**src/rtl/spi_mem_master.sv**
```systemverilog
// SPI master sequencer: turns parallel read/write requests into 16-bit frames
// (addr[6:0], rw, data[7:0]) for the lab SPI memory. Macro SPI_MEM_MASTER_VERIFY_EN adds write read-back.
module spi_mem_master #(
   parameter int CLK_DIV    = 4,
   parameter int GAP_HALVES = 2
) (
   input  logic       clk,
   input  logic       reset_n,
   input  logic       req_valid,
   output logic       req_ready,
   input  logic       req_rw,
   input  logic [6:0] req_addr,
   input  logic [7:0] req_wdata,
   output logic       rsp_valid,
   output logic [7:0] rsp_rdata,
   output logic       rsp_err,
   output logic       busy,
   output logic       cs,
   output logic       sck,
   output logic       mosi,
   input  logic       miso
);

   typedef enum logic [2:0] {IDLE, SETUP, SHIFT, HOLD, GAP} state_t;

   localparam logic [7:0]  DIV_LAST = 8'(CLK_DIV - 1);
   localparam logic [15:0] GAP_LAST = 16'(GAP_HALVES - 1);

   state_t      state_reg, state_next;
   logic [7:0]  cnt_reg, cnt_next;
   logic [3:0]  bit_reg, bit_next;
   logic [15:0] gap_reg, gap_next;
   logic [15:0] tx_reg, tx_next;
   logic [7:0]  rx_reg, rx_next;
   logic        rw_reg, rw_next;
   logic        cs_reg, cs_next;
   logic        sck_reg, sck_next;
   logic        rsp_valid_reg, rsp_valid_next;
   logic [7:0]  rsp_rdata_reg, rsp_rdata_next;
   logic        half_end;
   logic [7:0]  cnt_dec;
`ifdef SPI_MEM_MASTER_VERIFY_EN
   logic [6:0]  addr_reg, addr_next;
   logic [7:0]  wdata_reg, wdata_next;
   logic        verify_reg, verify_next;
   logic        err_reg, err_next;
`endif

   always_ff @(posedge clk or negedge reset_n) begin
      if (!reset_n) begin
         state_reg     <= IDLE;
         cnt_reg       <= '0;
         bit_reg       <= '0;
         gap_reg       <= '0;
         tx_reg        <= '0;
         rx_reg        <= '0;
         rw_reg        <= 1'b0;
         cs_reg        <= 1'b1;
         sck_reg       <= 1'b0;
         rsp_valid_reg <= 1'b0;
         rsp_rdata_reg <= '0;
`ifdef SPI_MEM_MASTER_VERIFY_EN
         addr_reg      <= '0;
         wdata_reg     <= '0;
         verify_reg    <= 1'b0;
         err_reg       <= 1'b0;
`endif
      end else begin
         state_reg     <= state_next;
         cnt_reg       <= cnt_next;
         bit_reg       <= bit_next;
         gap_reg       <= gap_next;
         tx_reg        <= tx_next;
         rx_reg        <= rx_next;
         rw_reg        <= rw_next;
         cs_reg        <= cs_next;
         sck_reg       <= sck_next;
         rsp_valid_reg <= rsp_valid_next;
         rsp_rdata_reg <= rsp_rdata_next;
`ifdef SPI_MEM_MASTER_VERIFY_EN
         addr_reg      <= addr_next;
         wdata_reg     <= wdata_next;
         verify_reg    <= verify_next;
         err_reg       <= err_next;
`endif
      end
   end

   always_comb begin
      state_next     = state_reg;
      cnt_next       = cnt_reg;
      bit_next       = bit_reg;
      gap_next       = gap_reg;
      tx_next        = tx_reg;
      rx_next        = rx_reg;
      rw_next        = rw_reg;
      cs_next        = cs_reg;
      sck_next       = sck_reg;
      rsp_valid_next = 1'b0;
      rsp_rdata_next = rsp_rdata_reg;
`ifdef SPI_MEM_MASTER_VERIFY_EN
      addr_next      = addr_reg;
      wdata_next     = wdata_reg;
      verify_next    = verify_reg;
      err_next       = err_reg;
`endif
      half_end = (cnt_reg == 8'd0);
      cnt_dec  = half_end ? DIV_LAST : cnt_reg - 8'd1;

      case (state_reg)
         IDLE: begin
            cnt_next = DIV_LAST;
            if (req_valid) begin
               state_next = SETUP;
               rw_next    = req_rw;
               tx_next    = {req_addr, req_rw, (req_rw ? 8'h00 : req_wdata)};
               cs_next    = 1'b0;
               bit_next   = '0;
               gap_next   = '0;
`ifdef SPI_MEM_MASTER_VERIFY_EN
               addr_next  = req_addr;
               wdata_next = req_wdata;
`endif
            end
         end
         SETUP: begin
            cnt_next = cnt_dec;
            if (half_end) begin
               state_next = SHIFT;
               sck_next   = 1'b1;
            end
         end
         SHIFT: begin
            cnt_next = cnt_dec;
            if (half_end) begin
               if (sck_reg) begin
                  // Falling edge: next bit onto mosi, read data sampled MSB first.
                  sck_next = 1'b0;
                  tx_next  = {tx_reg[14:0], 1'b0};
                  if (rw_reg && bit_reg[3])
                     rx_next = {rx_reg[6:0], miso};
               end else if (bit_reg == 4'd15) begin
                  state_next = HOLD;
               end else begin
                  bit_next = bit_reg + 4'd1;
                  sck_next = 1'b1;
               end
            end
         end
         HOLD: begin
            cnt_next = cnt_dec;
            if (half_end) begin
               state_next = GAP;
               cs_next    = 1'b1;
               gap_next   = '0;
`ifdef SPI_MEM_MASTER_VERIFY_EN
               if (!rw_reg) begin
                  verify_next = 1'b1;
               end else begin
                  rsp_valid_next = 1'b1;
                  rsp_rdata_next = rx_reg;
                  err_next       = verify_reg && (rx_reg != wdata_reg);
                  verify_next    = 1'b0;
               end
`else
               rsp_valid_next = 1'b1;
               if (rw_reg)
                  rsp_rdata_next = rx_reg;
`endif
            end
         end
         GAP: begin
            cnt_next = cnt_dec;
            if (half_end)
               gap_next = gap_reg + 16'd1;
            // Leaving one cycle early lets the IDLE accept cycle complete the cs-high gap.
`ifdef SPI_MEM_MASTER_VERIFY_EN
            if (verify_reg) begin
               if (gap_reg == GAP_LAST && half_end) begin
                  state_next = SETUP;
                  rw_next    = 1'b1;
                  tx_next    = {addr_reg, 1'b1, 8'h00};
                  cs_next    = 1'b0;
                  bit_next   = '0;
                  gap_next   = '0;
                  cnt_next   = DIV_LAST;
               end
            end else if (gap_reg == GAP_LAST && cnt_reg == 8'd1) begin
               state_next = IDLE;
            end
`else
            if (gap_reg == GAP_LAST && cnt_reg == 8'd1)
               state_next = IDLE;
`endif
         end
         default: state_next = IDLE;
      endcase
   end

   assign req_ready = (state_reg == IDLE);
   assign busy      = !req_ready;
   assign cs        = cs_reg;
   assign sck       = sck_reg;
   assign mosi      = tx_reg[15];
   assign rsp_valid = rsp_valid_reg;
   assign rsp_rdata = rsp_rdata_reg;
`ifdef SPI_MEM_MASTER_VERIFY_EN
   assign rsp_err   = err_reg;
`else
   assign rsp_err   = 1'b0;
`endif

endmodule

```
**config.mk**
```make
export PLATFORM = ihp-sg13g2
export DESIGN_NAME = spi_mem_master
export DESIGN_NICKNAME = d
export VERILOG_FILES = /design/src/rtl/spi_mem_master.sv
export SDC_FILE = /design/constraint.sdc
export NUM_CORES = 1
export LEC_CHECK = 0
export ABC_AREA = 1
export BUFFER_PORTS_ARGS = -buffer_cell sg13g2_buf_2
export CAP_MARGIN = 20
export CORE_MARGIN = 20
export CORE_UTILIZATION = 26
export CTS_BUF_LIST = sg13g2_buf_8
export CTS_CLUSTER_SIZE = 4
export DETAILED_ROUTE_END_ITERATION = 8
export HOLD_SLACK_MARGIN = 0.12
export PLACE_DENSITY_LB_ADDON = 0.1
export REMOVE_ABC_BUFFERS = 1
export SKIP_LAST_GASP = 1
export SYNTH_ARGS = -nofsm -noshare
export SYNTH_HDL_FRONTEND = slang
export SYNTH_SLANG_ARGS = --single-unit
```
**constraint.sdc**
```tcl
create_clock -name clk -period 3.5 [get_ports clk]
set_clock_uncertainty 0.05 [all_clocks]
set_input_delay 0.35 -clock clk [delete_from_list [all_inputs] [get_ports clk]]
set_output_delay 0.35 -clock clk [all_outputs]
set_load 0.01 [all_outputs]
```
Word-level counts from Yosys, hierarchy flattened
Cells that the tools add are included.
{"block": "word_totals", "register_bits": 67, "input_bits": 20, "wordCells": 84}
{"block": "classes", "mux": 33, "add_sub_neg": 3, "n_eq_ne": 17, "reduce_logical": 20}
{"operator": "$mux W16", "count": 6}
{"operator": "$pmux W16 S3", "count": 1}
{"operator": "$pmux W16 S2", "count": 1}
{"operator": "$mux W3", "count": 7}
{"operator": "$ne A2 B2 Y1 const B", "count": 10}
{"operator": "$add A16 B1 Y16 const B", "count": 1}
{"operator": "$eq A16 B1 Y1 const B", "count": 1}
{"operator": "$mux W4", "count": 4}
{"operator": "$mux W8", "count": 2}
{"operator": "$pmux W8 S2", "count": 1}
{"operator": "$pmux W3 S5", "count": 1}
{"operator": "$reduce_and A4 Y1", "count": 3}
{"operator": "$reduce_and A3 Y1", "count": 3}
{"operator": "$eq A8 B1 Y1 const B", "count": 1}
{"operator": "$logic_not A8 Y1", "count": 1}
{"operator": "$pmux W4 S2", "count": 1}
{"operator": "$reduce_bool A2 Y1", "count": 4}
{"operator": "$sub A8 B1 Y8 const B", "count": 1}
{"operator": "$mux W1", "count": 7}
{"operator": "$reduce_and A7 Y1", "count": 1}
{"operator": "$eq A3 B2 Y1 const B", "count": 2}
{"operator": "$reduce_and A5 Y1", "count": 1}
{"operator": "$add A4 B1 Y4 const B", "count": 1}
{"operator": "$eq A4 B4 Y1 const B", "count": 1}
{"operator": "9 further kinds", "count": 11}

Longest topological paths before layout
Gate-level depths: netlist of run 1.
{"block": "depth", "depth_word": 5, "mapped_depth": 13, "ltp_nobuf": 13}

Worst setup path after synthesis of run 1
Ideal clock, no wire load.
{"block": "synth_path", "path_type": "flip-flop to flip-flop", "from": "register cnt_reg[3]", "to": "register gap_reg[11]", "slack_ns": 2.237, "setup_ns": 0.126, "stages_incl_launch_ff": 13, "synth_period_minus_slack_ns": 1.263, "arrival_time_ns": 1.087, "path_cell_list": "dfrbpq_1 -> nor2_2 -> nand3b_1 -> nor3_2 -> inv_4 -> a21oi_2 -> nand2_2 -> inv_4 -> nor2_2 -> inv_4 -> buf_8 -> nand3_1 -> o21ai_1"}
{"block": "synth_between", "elab_chain_len": 3}
{"element": "start: declaration", "line": "30", "rtl": "logic [7:0] cnt_reg, cnt_next;"}
{"element": "start signal: assignment", "line": "70", "rtl": "cnt_reg <= cnt_next;"}
{"element": "$logic_not A8 Y1 (*)", "line": "107", "rtl": "half_end = (cnt_reg == 8'd0);"}
{"element": "$ne A2 B2 Y1 (no line)"}
{"element": "$reduce_and A4 Y1 (no line) (*)"}
{"element": "end signal: assignment", "line": "72", "rtl": "gap_reg <= gap_next;"}
{"element": "end: declaration", "line": "32", "rtl": "logic [15:0] gap_reg, gap_next;"}
Every way passes the cells marked *; elsewhere a longest branch is shown, timed or not.
A chain may end at the register's enable or synchronous reset.

Worst setup path in the final report of run 1
{"block": "layout_path", "from": "register cnt_reg[3]", "to": "register tx_reg[6]"}
{"block": "layout_between", "elab_chain_len": 3}
{"element": "$logic_not A8 Y1", "line": "107"}
{"element": "$ne A2 B2 Y1 (no line)"}
{"element": "$reduce_and A4 Y1 (no line)"}
{"element": "end signal: assignment", "line": "73", "rtl": "tx_reg <= tx_next;"}
{"element": "end: declaration", "line": "33", "rtl": "logic [15:0] tx_reg, tx_next;"}
Every way passes these cells.

==> results of run 1 <==
==> where the power goes <==
group          internal (uW)  switching [uW]  total, uW
clock                    364             229        594
combinational            192             364        556
sequential              1280            61.4       1340
total                   1840             654       2490
==> how the worst max path moves through the flow <==
stage | slack (ns) | cells after the start | start | endpoint
global placement | 1.75 | 10 | cnt_reg[3] | tx_reg[7]
global route | 1.54 | 10 | cnt_reg[1] | tx_reg[7]
floorplan | 1.47 | 7 | state_reg[0] | tx_reg[0]
CTS | 1.70 | 10 | cnt_reg[3] | tx_reg[8]
detailed placement | 1.71 | 10 | cnt_reg[3] | tx_reg[8]
finish | 1.74 | 10 | cnt_reg[3] | tx_reg[6]
==> kinds of logic (layout without fill, tap and decap cells) <==
family          Yosys count  in the layout
simple gates            151            151
mux                       5              5
other cells               1              1
buf+inv                  71            149
flops                    67             67
compound gates           85             85
==> layout by cell type, fill, tap and decap left out <==
cell type  instances
nand4_1           10
and2_1             1
inv_1             66
inv_2              3
inv_4              3
buf_2             33
dfrbpq_1          67
nor2_1            34
buf_1             27
nand2_1           60
o21ai_1           47
buf_8             17
nand3_1           20
nand2_2            3
nand3b_1           1
a21oi_1           26
and3_1             1
nor3_1             4
nand2b_1           5
nor4_1             2
nor2_2             7
nor3_2             2
nor4_2             1
a22oi_1            9
mux2_1             5
tielo              1
a21oi_2            3
==> layer usage <==
layer	GRT usage	share of wire	vias to the layer above
Metal3	0.0734	0.46	6
Metal4	0	0.0012	0
Metal5	0	0	-
Metal1	-	-	1451
Metal2	0.102	0.54	1175
==> area by class of cell <==
cell class,instances,area share
Tie cell,1,0.00107
Sequential cell,67,0.485
Inverter,59,0.0507
Multi-Input combinational cell,241,0.320
Clock inverter,13,0.0105
Clock buffer,17,0.0592
Timing Repair Buffer,60,0.0732
==> stage by stage <==
stage / hold slack (ns) / cell area [um^2] / cells / worst slack [ns] / total power, uW
floorplan: 0.218 / 5800 / 368 / 1.47 / 1720
global placement: 0.230 / 6300 / 428 / 1.75 / 1920
detailed placement: 0.232 / 6300 / 428 / 1.71 / 1920
CTS: 0.236 / 6770 / 458 / 1.70 / 2520
global route: 0.249 / 6770 / 458 / 1.54 / 2640
finish: 0.239 / 6770 / 458 / 1.74 / 2490
==> critical path, cell delays in order, from the launching register on <==
cell and delay [ns]:
dfrbpq_1 0.19, nor2_2 0.06, nand3b_1 0.17, nor3_2 0.24, inv_4 0.08, o21ai_1 0.22
buf_1 0.21, buf_1 0.17, buf_1 0.14, nor2_1 0.05, a21oi_1 0.06
==> reports/metrics.csv, run 1 <==
metric,value,unit
status,"finished, violations left",
violations in the final reports,max-fanout violations,
sequential share of the synthesized area,0.553,
Critical R2R Launch,cnt_reg[3],
ys flop type,dfrbpq_1,
DRC Markers,0,
Register Area,0.00328,mm^2
Worst Setup End Kind,flip-flop,
"CTS clk-pin slew, worst paths",0.03,ns
max cap viols,0,
vias in the first global route,2863,
setup bufs post-CTS,0,
Post-Syn Area per Cell,15.6,um^2
cell accounting for the most synthesized area,dfrbpq_1,
worst hold start,rsp_rdata[2],
wl on Metal2,5900,um
"Max FO, Critical Path",7,
Worst Hold End,rsp_rdata[2],
Synth cell types,28,
initial core utilization,0.267,
crit path kind,flip-flop to flip-flop,
cells after synthesis,380,
share of cells above drive strength 1,0.157,
Final Hold Viols,0,
wire length after detailed routing,11000,um
row cnt,39,
Final min period,1.76,ns
Metal4 Routed Length,13,um
Setup TNS,0,ns
clk root buf,buf_8,
hold buffer count at CTS,0,
TritonCTS clock tree,done,
first-pass GRT wire length,17500,um
Layout Utilization,0.305,
Critical Path RT,3.55,ns
Die Ht,191,um
Slew Limit Fails,0,
ANT cells,0,
mux share of post-synthesis cell area,0.0153,
XOR/XNOR Fraction of Synth Area,0,
GRT overflow,0,
Peak VDD IR,3.26,mV
GRT Resource Usage Total,0.0432,
mapped cell area,0.00593,mm^2
largest net degree at the start of global routing,17,
R2R setup slack,1.74,ns
"Clk Latency, worst-skew pair",0.23,ns
Critical Path Source Type,flip-flop,
multi-input logic area,0.00217,mm^2
Die ar.,0.0365,mm^2
Tap Cells,0,
highest clock rate,567,MHz
post-route ant nets,0,
GP Congestion,0.499,
largest family of logic cells by synthesized area,simple AND/OR/NAND/NOR gates,
Synth top area share,0.553,
Vias,2632,
Ports,35,
synthesis-stage register bit count,67,
complex-gate fraction of the synthesized area,0.135,
Metal3 routed WL,5040,um
detailed placer's ending HPWL,8420,um
RSZ-0062 raised after global routing,no,
Core Box Area,0.0222,mm^2
simple-gate share of the synthesized area,0.215,
largest cells by area after synthesis,"dfrbpq_1 (55%), nand2_1 (7.3%), o21ai_1 (7.2%), inv_1 (4.9%), nor2_1 (4.2%)",
FF-to-FF End,tx_reg[6],
LEAKAGE,0.988,uW
commonest cells in the synthesized netlist,"dfrbpq_1 (67), nand2_1 (60), inv_1 (53)",
TritonCTS Buffers,17,
port buffer count,33,
"Period Utilization, post-route",0.503,
Initial DRC Count,89,
Die Wd,191,um
Slew headroom,0.886,
worst hold stages,2,
filler instances,1511,
Area growth syn-to-layout,14.1,%
wire per inst,23.9,um
Layout Nets,467,
clock buffer depth,2,
CTS sink count,67,
"Warnings, synthesis",1,
PD cells,368,mW/mm^2
max-fanout violation count,1,
drt pass-1 iters,4,
final-report setup violation count,0,
worst r2r path cells,10,
WP data arrival,1.82,ns
initial antenna violation count,0,
Tightest Pin Transition,0.286,ns
HP Class,flip-flop to flip-flop,
CTS resizes,0,
via/cell ratio,5.75,
top-count cell post-synth,dfrbpq_1,
H-tree levels,4,
(Power assumes the default switching activity.)
==> run 2, diff against run 1 <==
==> constraint.sdc (replaced) <==
create_clock -name clk -period 1.6 [get_ports clk]
set_clock_uncertainty 0.05 [all_clocks]
set_input_delay 0.16 -clock clk [delete_from_list [all_inputs] [get_ports clk]]
set_output_delay 0.16 -clock clk [all_outputs]
set_load 0.01 [all_outputs]
==> run 2 against run 1 <==
  * The flow still finishes with violations (max-fanout violations)
  * Sequential cell count unchanged
  * Register-to-register slack worse by 1.6 ns
  * Global-route usage about the same
  * Clock power up 120%
  * Final cell count up 6.3%
  * Sequential power up 120%
  * Highest routed layer unchanged
  * Worst hold slack worse by 0.11 ns
  * Clock-buffer cell count unchanged
  * Setup slack worse by 1.6 ns
  * Fmax up 23%
==> reports/metrics.csv, run 2 (same netlist as run 1, synthesis figures left out) <==
metric,value,unit,change
clk root buf,buf_8,,unchanged
Layout Nets,496,,was 467
via/cell ratio,5.69,,was 5.75
Critical Path Source Type,flip-flop,,unchanged
share of cells above drive strength 1,0.162,,was 0.157
highest clock rate,698,MHz,was 567 MHz
GRT overflow,0,,unchanged
HP Class,input port to flip-flop,,was flip-flop to flip-flop
"commonest non-fill, non-tap cell in the layout",dfrbpq_1,,unchanged
Final min period,1.43,ns,was 1.76 ns
design area,0.00714,mm^2,was 0.00677 mm^2
Die ar.,0.0365,mm^2,unchanged
post-route ant nets,0,,unchanged
Layout Utilization,0.321,,was 0.305
Ports,35,,unchanged
TritonCTS clock tree,done,,unchanged
initial antenna violation count,0,,unchanged
Slew headroom,0.885,,was 0.886
first-pass GRT wire length,17700,um,was 17500 um
Peak VDD IR,28.8,mV,was 3.26 mV
WP data arrival,1.48,ns,was 1.82 ns
RSZ-0062 raised after global routing,no,,unchanged
vias in the first global route,3006,,was 2863
final-report setup violation count,0,,unchanged
status,"finished, violations left",,unchanged
Setup TNS,0,ns,unchanged
"Max FO, Critical Path",8,,was 7
Core Box Area,0.0222,mm^2,unchanged
Area growth syn-to-layout,20.3,%,was 14.1%
Tap Cells,0,,unchanged
"CTS clk-pin slew, worst paths",0.03,ns,about the same
clock buffer depth,2,,unchanged
Initial DRC Count,104,,was 89
Slew Limit Fails,0,,unchanged
largest net degree at the start of global routing,17,,unchanged
Tightest Pin Transition,0.288,ns,was 0.286 ns
wire length after detailed routing,11000,um,about the same
GP Congestion,0.497,,was 0.499
DRC Markers,0,,unchanged
PD cells,779,mW/mm^2,was 368 mW/mm^2
Vias,2773,,was 2632
CTS sink count,67,,unchanged
Worst Setup End Kind,flip-flop,,unchanged
Die Ht,191,um,unchanged
max-fanout violation count,1,,unchanged
"Period Utilization, post-route",0.895,,was 0.503
Critical Path RT,1.65,ns,was 3.55 ns
ANT cells,0,,unchanged
LEAKAGE,0.973,uW,was 0.988 uW
wire per inst,22.5,um,was 23.9 um
Die Wd,191,um,unchanged
violations in the final reports,max-fanout violations,,unchanged
drt pass-1 iters,4,,unchanged
area post-placement,0.00641,mm^2,was 0.00630 mm^2
"commonest cells after routing, fill and taps aside","dfrbpq_1 (67), inv_1 (66), nand2_1 (60)",,unchanged
TritonCTS Buffers,17,,unchanged
row cnt,39,,unchanged
crit path kind,flip-flop to flip-flop,,unchanged
detailed placer's ending HPWL,8460,um,was 8420 um
Final Hold Viols,0,,unchanged
initial core utilization,0.267,,unchanged
GRT Resource Usage Total,0.0427,,was 0.0432
port buffer count,33,,unchanged
H-tree levels,4,,unchanged
"Clk Latency, worst-skew pair",0.23,ns,about the same
max cap viols,0,,unchanged
## run 2: cell types whose count changed in the layout (fill, tap and decap cells not counted), sizes merged
cell,previous run,this run
buf,77,92
dlygate4sd3,0,14
## run 2: worst paths after layout
| path | start | to | slack [ns] | depth (start not counted) |
|---|---|---|---|---|
| hold reg to reg | rx_reg[2] | rx_reg[2] | 0.24 | 2 |
| setup / recovery | state_reg[0] | gap_reg[8] | 0.17 | 13 |
| setup reg to reg | state_reg[0] | gap_reg[8] | 0.17 | 13 |
| hold / removal | req_addr[1] | tx_reg[10] | 0.13 | 5 |
| min in group asynchronous | reset_n | tx_reg[12] | 0.47 | 2 |
| max in group asynchronous | reset_n | gap_reg[6] | 0.57 | 4 |
## run 2: per-stage QoR
step | hold WS, ns | setup slack (ns) | instances | total power, uW
final | 0.134 | 0.168 | 487 | 5560
after global routing | 0.134 | 0.0287 | 487 | 5880
after CTS | 0.122 | 0.0807 | 482 | 5580
after detailed placement | 0.232 | 0.0798 | 439 | 4240
after global placement | 0.228 | 0.143 | 439 | 4250
after floorplan | 0.189 | -0.430 | 368 | 3760
## run 2: final cells by class
type	count	area (um^2)
timing repair buffer	89	865
clock buffer	17	401
multi-input combinational	241	2170
fill	1489	15100
tie	1	7.26
clock inverter	13	70.8
sequential	67	3280
inverter	59	343
## run 2: metal layers
layer / global-route usage / vias to the layer above / wire, um
Metal1: - / 1507 / -
Metal2: 0.0977 / 1238 / 5640
Metal3: 0.0746 / 28 / 5180
Metal4: 0.00124 / 0 / 148
Metal5: 0 / - / 0
## run 2: where the power goes
part	switching (uW)	internal [uW]	total [uW]
Clock	502	796	1300
Combinational	822	507	1330
Sequential	134	2800	2930
## run 2: worst max-delay path, stage by stage, from the launching register on
cell and delay, ns:
dfrbpq_1 0.20, nor2_2 0.08, inv_2 0.06, nor2_2 0.14
inv_2 0.06, nor2_2 0.07, a21oi_2 0.05, nand2_2 0.08
inv_4 0.04, nor2_2 0.11, inv_4 0.07, buf_2 0.12
buf_1 0.09, o21ai_1 0.08
## run 2: timing repair
| action | 4_1_cts | 5_1_grt |
|---|---|---|
| hold buffers | 13 | 1 |
| setup buffers | 0 | 4 |
| resized for setup | 0 | 1 |
| hold endpoints to repair | 13 | 3 |
| setup endpoints to repair | 0 | 5 |
==> run 3, diff against run 2 <==
--- a/config.mk
+++ b/config.mk
@@ -5,7 +5,6 @@
 export SDC_FILE = /design/constraint.sdc
 export NUM_CORES = 1
 export LEC_CHECK = 0
-export ABC_AREA = 1
 export BUFFER_PORTS_ARGS = -buffer_cell sg13g2_buf_2
 export CAP_MARGIN = 20
 export CORE_MARGIN = 20
==> run 3 against run 2 <==
  * The flow still finishes with violations (max-fanout violations)
  * Register-to-register slack worse by 0.02 ns
  * Clock-buffer cell count did not move
  * Total power fell by 4.5%
  * Wire length grew 6.6%
  * Die area grew 5.1%
  * Sequential power rose by 3%
  * Core utilization fell by 1.2 points
  * Sequential share of layout area down 0.79 points
  * Setup slack worse by 0.018 ns
  * Fmax fell by 1.3%
==> reports/metrics.csv, run 3 <==
metric,value,unit,change
status,"finished, violations left",,unchanged
violations in the final reports,max-fanout violations,,unchanged
worst hold start,req_wdata[0],,was req_addr[1]
Worst Hold End,tx_reg[0],,was tx_reg[10]
Final Hold Viols,0,,unchanged
pre-CTS setup slack,0.141,ns,was 0.0798 ns
Top Usage Layer GRT,Metal2,,unchanged
clock buffer depth,2,,unchanged
Tap Cells,0,,unchanged
ANT cells,0,,unchanged
"commonest non-fill, non-tap cell in the layout",dfrbpq_1,,unchanged
Die ar.,0.0384,mm^2,was 0.0365 mm^2
TritonCTS clock tree,done,,unchanged
final worst setup slack,0.150,ns,was 0.168 ns
Setup TNS,0,ns,unchanged
row cnt,40,,was 39
design area,0.00726,mm^2,was 0.00714 mm^2
Post-Syn Area per Cell,19.0,um^2,was 15.6 um^2
mapped cell area,0.00632,mm^2,was 0.00593 mm^2
"CTS clk-pin slew, worst paths",0.03,ns,about the same
filler instances,1577,,was 1489
Layout Nets,430,,was 496
"commonest cells after routing, fill and taps aside","dfrbpq_1 (67), mux2_1 (48), buf_1 (37)",,"was dfrbpq_1 (67), inv_1 (66), nand2_1 (60)"
sequential power share,0.569,,was 0.527
global-route Metal4 utilization,0,,was 0.00124
TritonCTS Buffers,17,,unchanged
initial antenna violation count,0,,unchanged
Synth cell types,33,,was 28
Vias,2678,,was 2773
Critical Path Source Type,flip-flop,,unchanged
crit path kind,flip-flop to flip-flop,,unchanged
Slew Limit Fails,0,,unchanged
Die Ht,196,um,was 191 um
Pint,4110,uW,was 4100 uW
Critical Path Max Stage Delay,0.34,ns,was 0.20 ns
Worst Setup End Kind,flip-flop,,unchanged
Critical R2R Launch,cnt_reg[3],,was state_reg[0]
worst r2r path cells,5,,was 13
Core Box Area,0.0235,mm^2,was 0.0222 mm^2
Peak VDD IR,9.40,mV,was 28.8 mV
Metal3 GRT Util,0.0741,,was 0.0746
setup bufs post-CTS,0,,unchanged
"Warnings, synthesis",1,,unchanged
wire per inst,27.8,um,was 22.5 um
Synth top area share,0.520,,was 0.553
post-route ant nets,0,,unchanged
Metal2 track demand over resource,0.0986,,was 0.0977
first-pass GRT wire length,18900,um,was 17700 um
share of cells above drive strength 1,0.143,,was 0.162
sw frac,0.225,,was 0.262
Top Family by Delay on Critical Path,simple AND/OR/NAND/NOR gates,,unchanged
Critical Path RT,1.64,ns,was 1.65 ns
switching power total,1190,uW,was 1460 uW
combinational share of power,0.185,,was 0.239
GRT Resource Usage Total,0.0425,,was 0.0427
Slew headroom,0.846,,was 0.885
GP Congestion,0.477,,was 0.497
"Period Utilization, post-route",0.906,,was 0.895
detailed placer's ending HPWL,8780,um,was 8460 um
Initial DRC Count,87,,was 104
sequential share of the synthesized area,0.520,,was 0.553
top-count cell post-synth,dfrbpq_1,,unchanged
via/cell ratio,6.36,,was 5.69
FF-to-FF End,gap_reg[6],,was gap_reg[8]
Ports,35,,unchanged
RSZ-0062 raised after global routing,no,,unchanged
HP Class,input port to flip-flop,,unchanged
final-report setup violation count,0,,unchanged
crit path buf inv count,1,,was 6
cell accounting for the most synthesized area,dfrbpq_1,,unchanged
clock share of power,0.246,,was 0.234
Die Wd,196,um,was 191 um
ys flop type,dfrbpq_1,,unchanged
synthesis-stage register bit count,67,,unchanged
Area growth syn-to-layout,15.0,%,was 20.3%
vias in the first global route,2950,,was 3006
cells after synthesis,333,,was 380
R2R setup slack,0.15,ns,was 0.17 ns
commonest cells in the synthesized netlist,"dfrbpq_1 (67), mux2_1 (48), o21ai_1 (28)",,"was dfrbpq_1 (67), nand2_1 (60), inv_1 (53)"
GRT overflow,0,,unchanged
worst hold stages,4,,was 5
placed insts,389,,was 439
CTS sink count,67,,unchanged
DRC Markers,0,,unchanged
wire length after detailed routing,11700,um,was 11000 um
drt pass-1 iters,4,,unchanged
CP Cell Sequence,"or4_1, or4_1, buf_1, or3_1, a21oi_1",,"was nor2_2, inv_2, nor2_2, inv_2, nor2_2, a21oi_2, nand2_2, inv_4, nor2_2, inv_4, buf_2, buf_1, o21ai_1"
max-fanout violation count,1,,unchanged
largest net degree at the start of global routing,17,,unchanged
"Max FO, Critical Path",8,,unchanged
CP dominant cell by count,or4_1,,was nor2_2
clk root buf,buf_8,,unchanged
max cap viols,0,,unchanged
initial core utilization,0.269,,was 0.267
Final min period,1.45,ns,was 1.43 ns
port buffer count,33,,unchanged
LEAKAGE,1.05,uW,was 0.973 uW
Tightest Pin Transition,0.387,ns,was 0.288 ns
PD cells,731,mW/mm^2,was 779 mW/mm^2
H-tree levels,4,,unchanged
"Clk Latency, worst-skew pair",0.22,ns,was 0.23 ns
crit path max-delay cell type,or4_1,,was dfrbpq_1
Finished Layout Cells,421,,was 487
largest cells by area after synthesis,"dfrbpq_1 (52%), mux2_1 (14%), o21ai_1 (4.0%), a21oi_1 (2.6%), nand4_1 (2.4%)",,"was dfrbpq_1 (55%), nand2_1 (7.3%), o21ai_1 (7.2%), inv_1 (4.9%), nor2_1 (4.2%)"
WP data arrival,1.49,ns,was 1.48 ns
highest clock rate,690,MHz,was 698 MHz
area post-placement,0.00676,mm^2,was 0.00641 mm^2
run 3: cell families (layout without fill, tap and decap cells):
family	after synthesis	count (layout)	synth area share
multiplexers	48	48	0.138
XOR/XNOR	2	2	0.00460
other	1	1	0.00115
AND/OR/NAND/NOR	131	131	0.215
AO/OA/AOI/OAI	52	52	0.0787
flip-flops	67	67	0.520
buffers and inverters	32	120	0.0431
run 3: power groups by stage:
stage          Sequential, uW  Clock, uW  Combinational [uW]
6_report                 3020       1300                 984
5_1_grt                  3060       1420                1100
2_1_floorplan            3010          0                 653
3_5_place_dp             3040          0                 991
3_3_place_gp             3040          0                 992
4_1_cts                  3030       1340                1000
run 3: stage by stage:
step	total power (uW)	utilization	hold slack, ns
after floorplan	3660	-	0.206
after global placement	4040	0.287	0.250
after detailed placement	4040	0.287	0.254
after CTS	5370	0.309	0.131
after global routing	5580	0.309	0.141
final	5310	0.309	0.136
run 3: routing by layer:
metal / wire [um] / up-vias / share of wire
Metal1: - / 1435 / -
Metal2: 5970 / 1237 / 0.51
Metal3: 5700 / 6 / 0.49
Metal4: 25 / 0 / 0.0021
Metal5: 0 / - / 0
run 3: how the worst max path moves through the flow:
stage	depth (start not counted)	start	slack, ns	endpoint
2_1_floorplan	4	state_reg[2]	0.06	tx_reg[15]
3_3_place_gp	5	cnt_reg[3]	0.16	gap_reg[11]
3_5_place_dp	5	cnt_reg[3]	0.14	gap_reg[11]
4_1_cts	5	cnt_reg[3]	0.13	gap_reg[6]
5_1_grt	5	cnt_reg[3]	0.05	gap_reg[11]
6_report	5	cnt_reg[3]	0.15	gap_reg[6]
run 3: tightest hold or removal path, delay by kind of cell:
family | cells | cell delay [ns]
AOI/OAI and AO/OA | 1 | 0.08
and+or+nand+nor | 1 | 0.04
buffers and inverters | 2 | 0.10
run 3: layout make-up:
class                      count  area [um^2]  share of cell area
sequential                    67         3280               0.452
multi-input combinational    233         2750               0.379
timing repair buffer          76          671              0.0924
clock buffer                  17          401              0.0552
inverter                      14         76.2              0.0105
clock inverter                13         70.8             0.00974
tie                            1         7.26            0.000999
run 3: what timing repair did:
| action | CTS | global route |
|---|---|---|
| endpoints found under the setup margin | 0 | 0 |
| hold endpoints to repair | 4 | 0 |
| resized for setup | 0 | 0 |
| hold buffers | 2 | 0 |
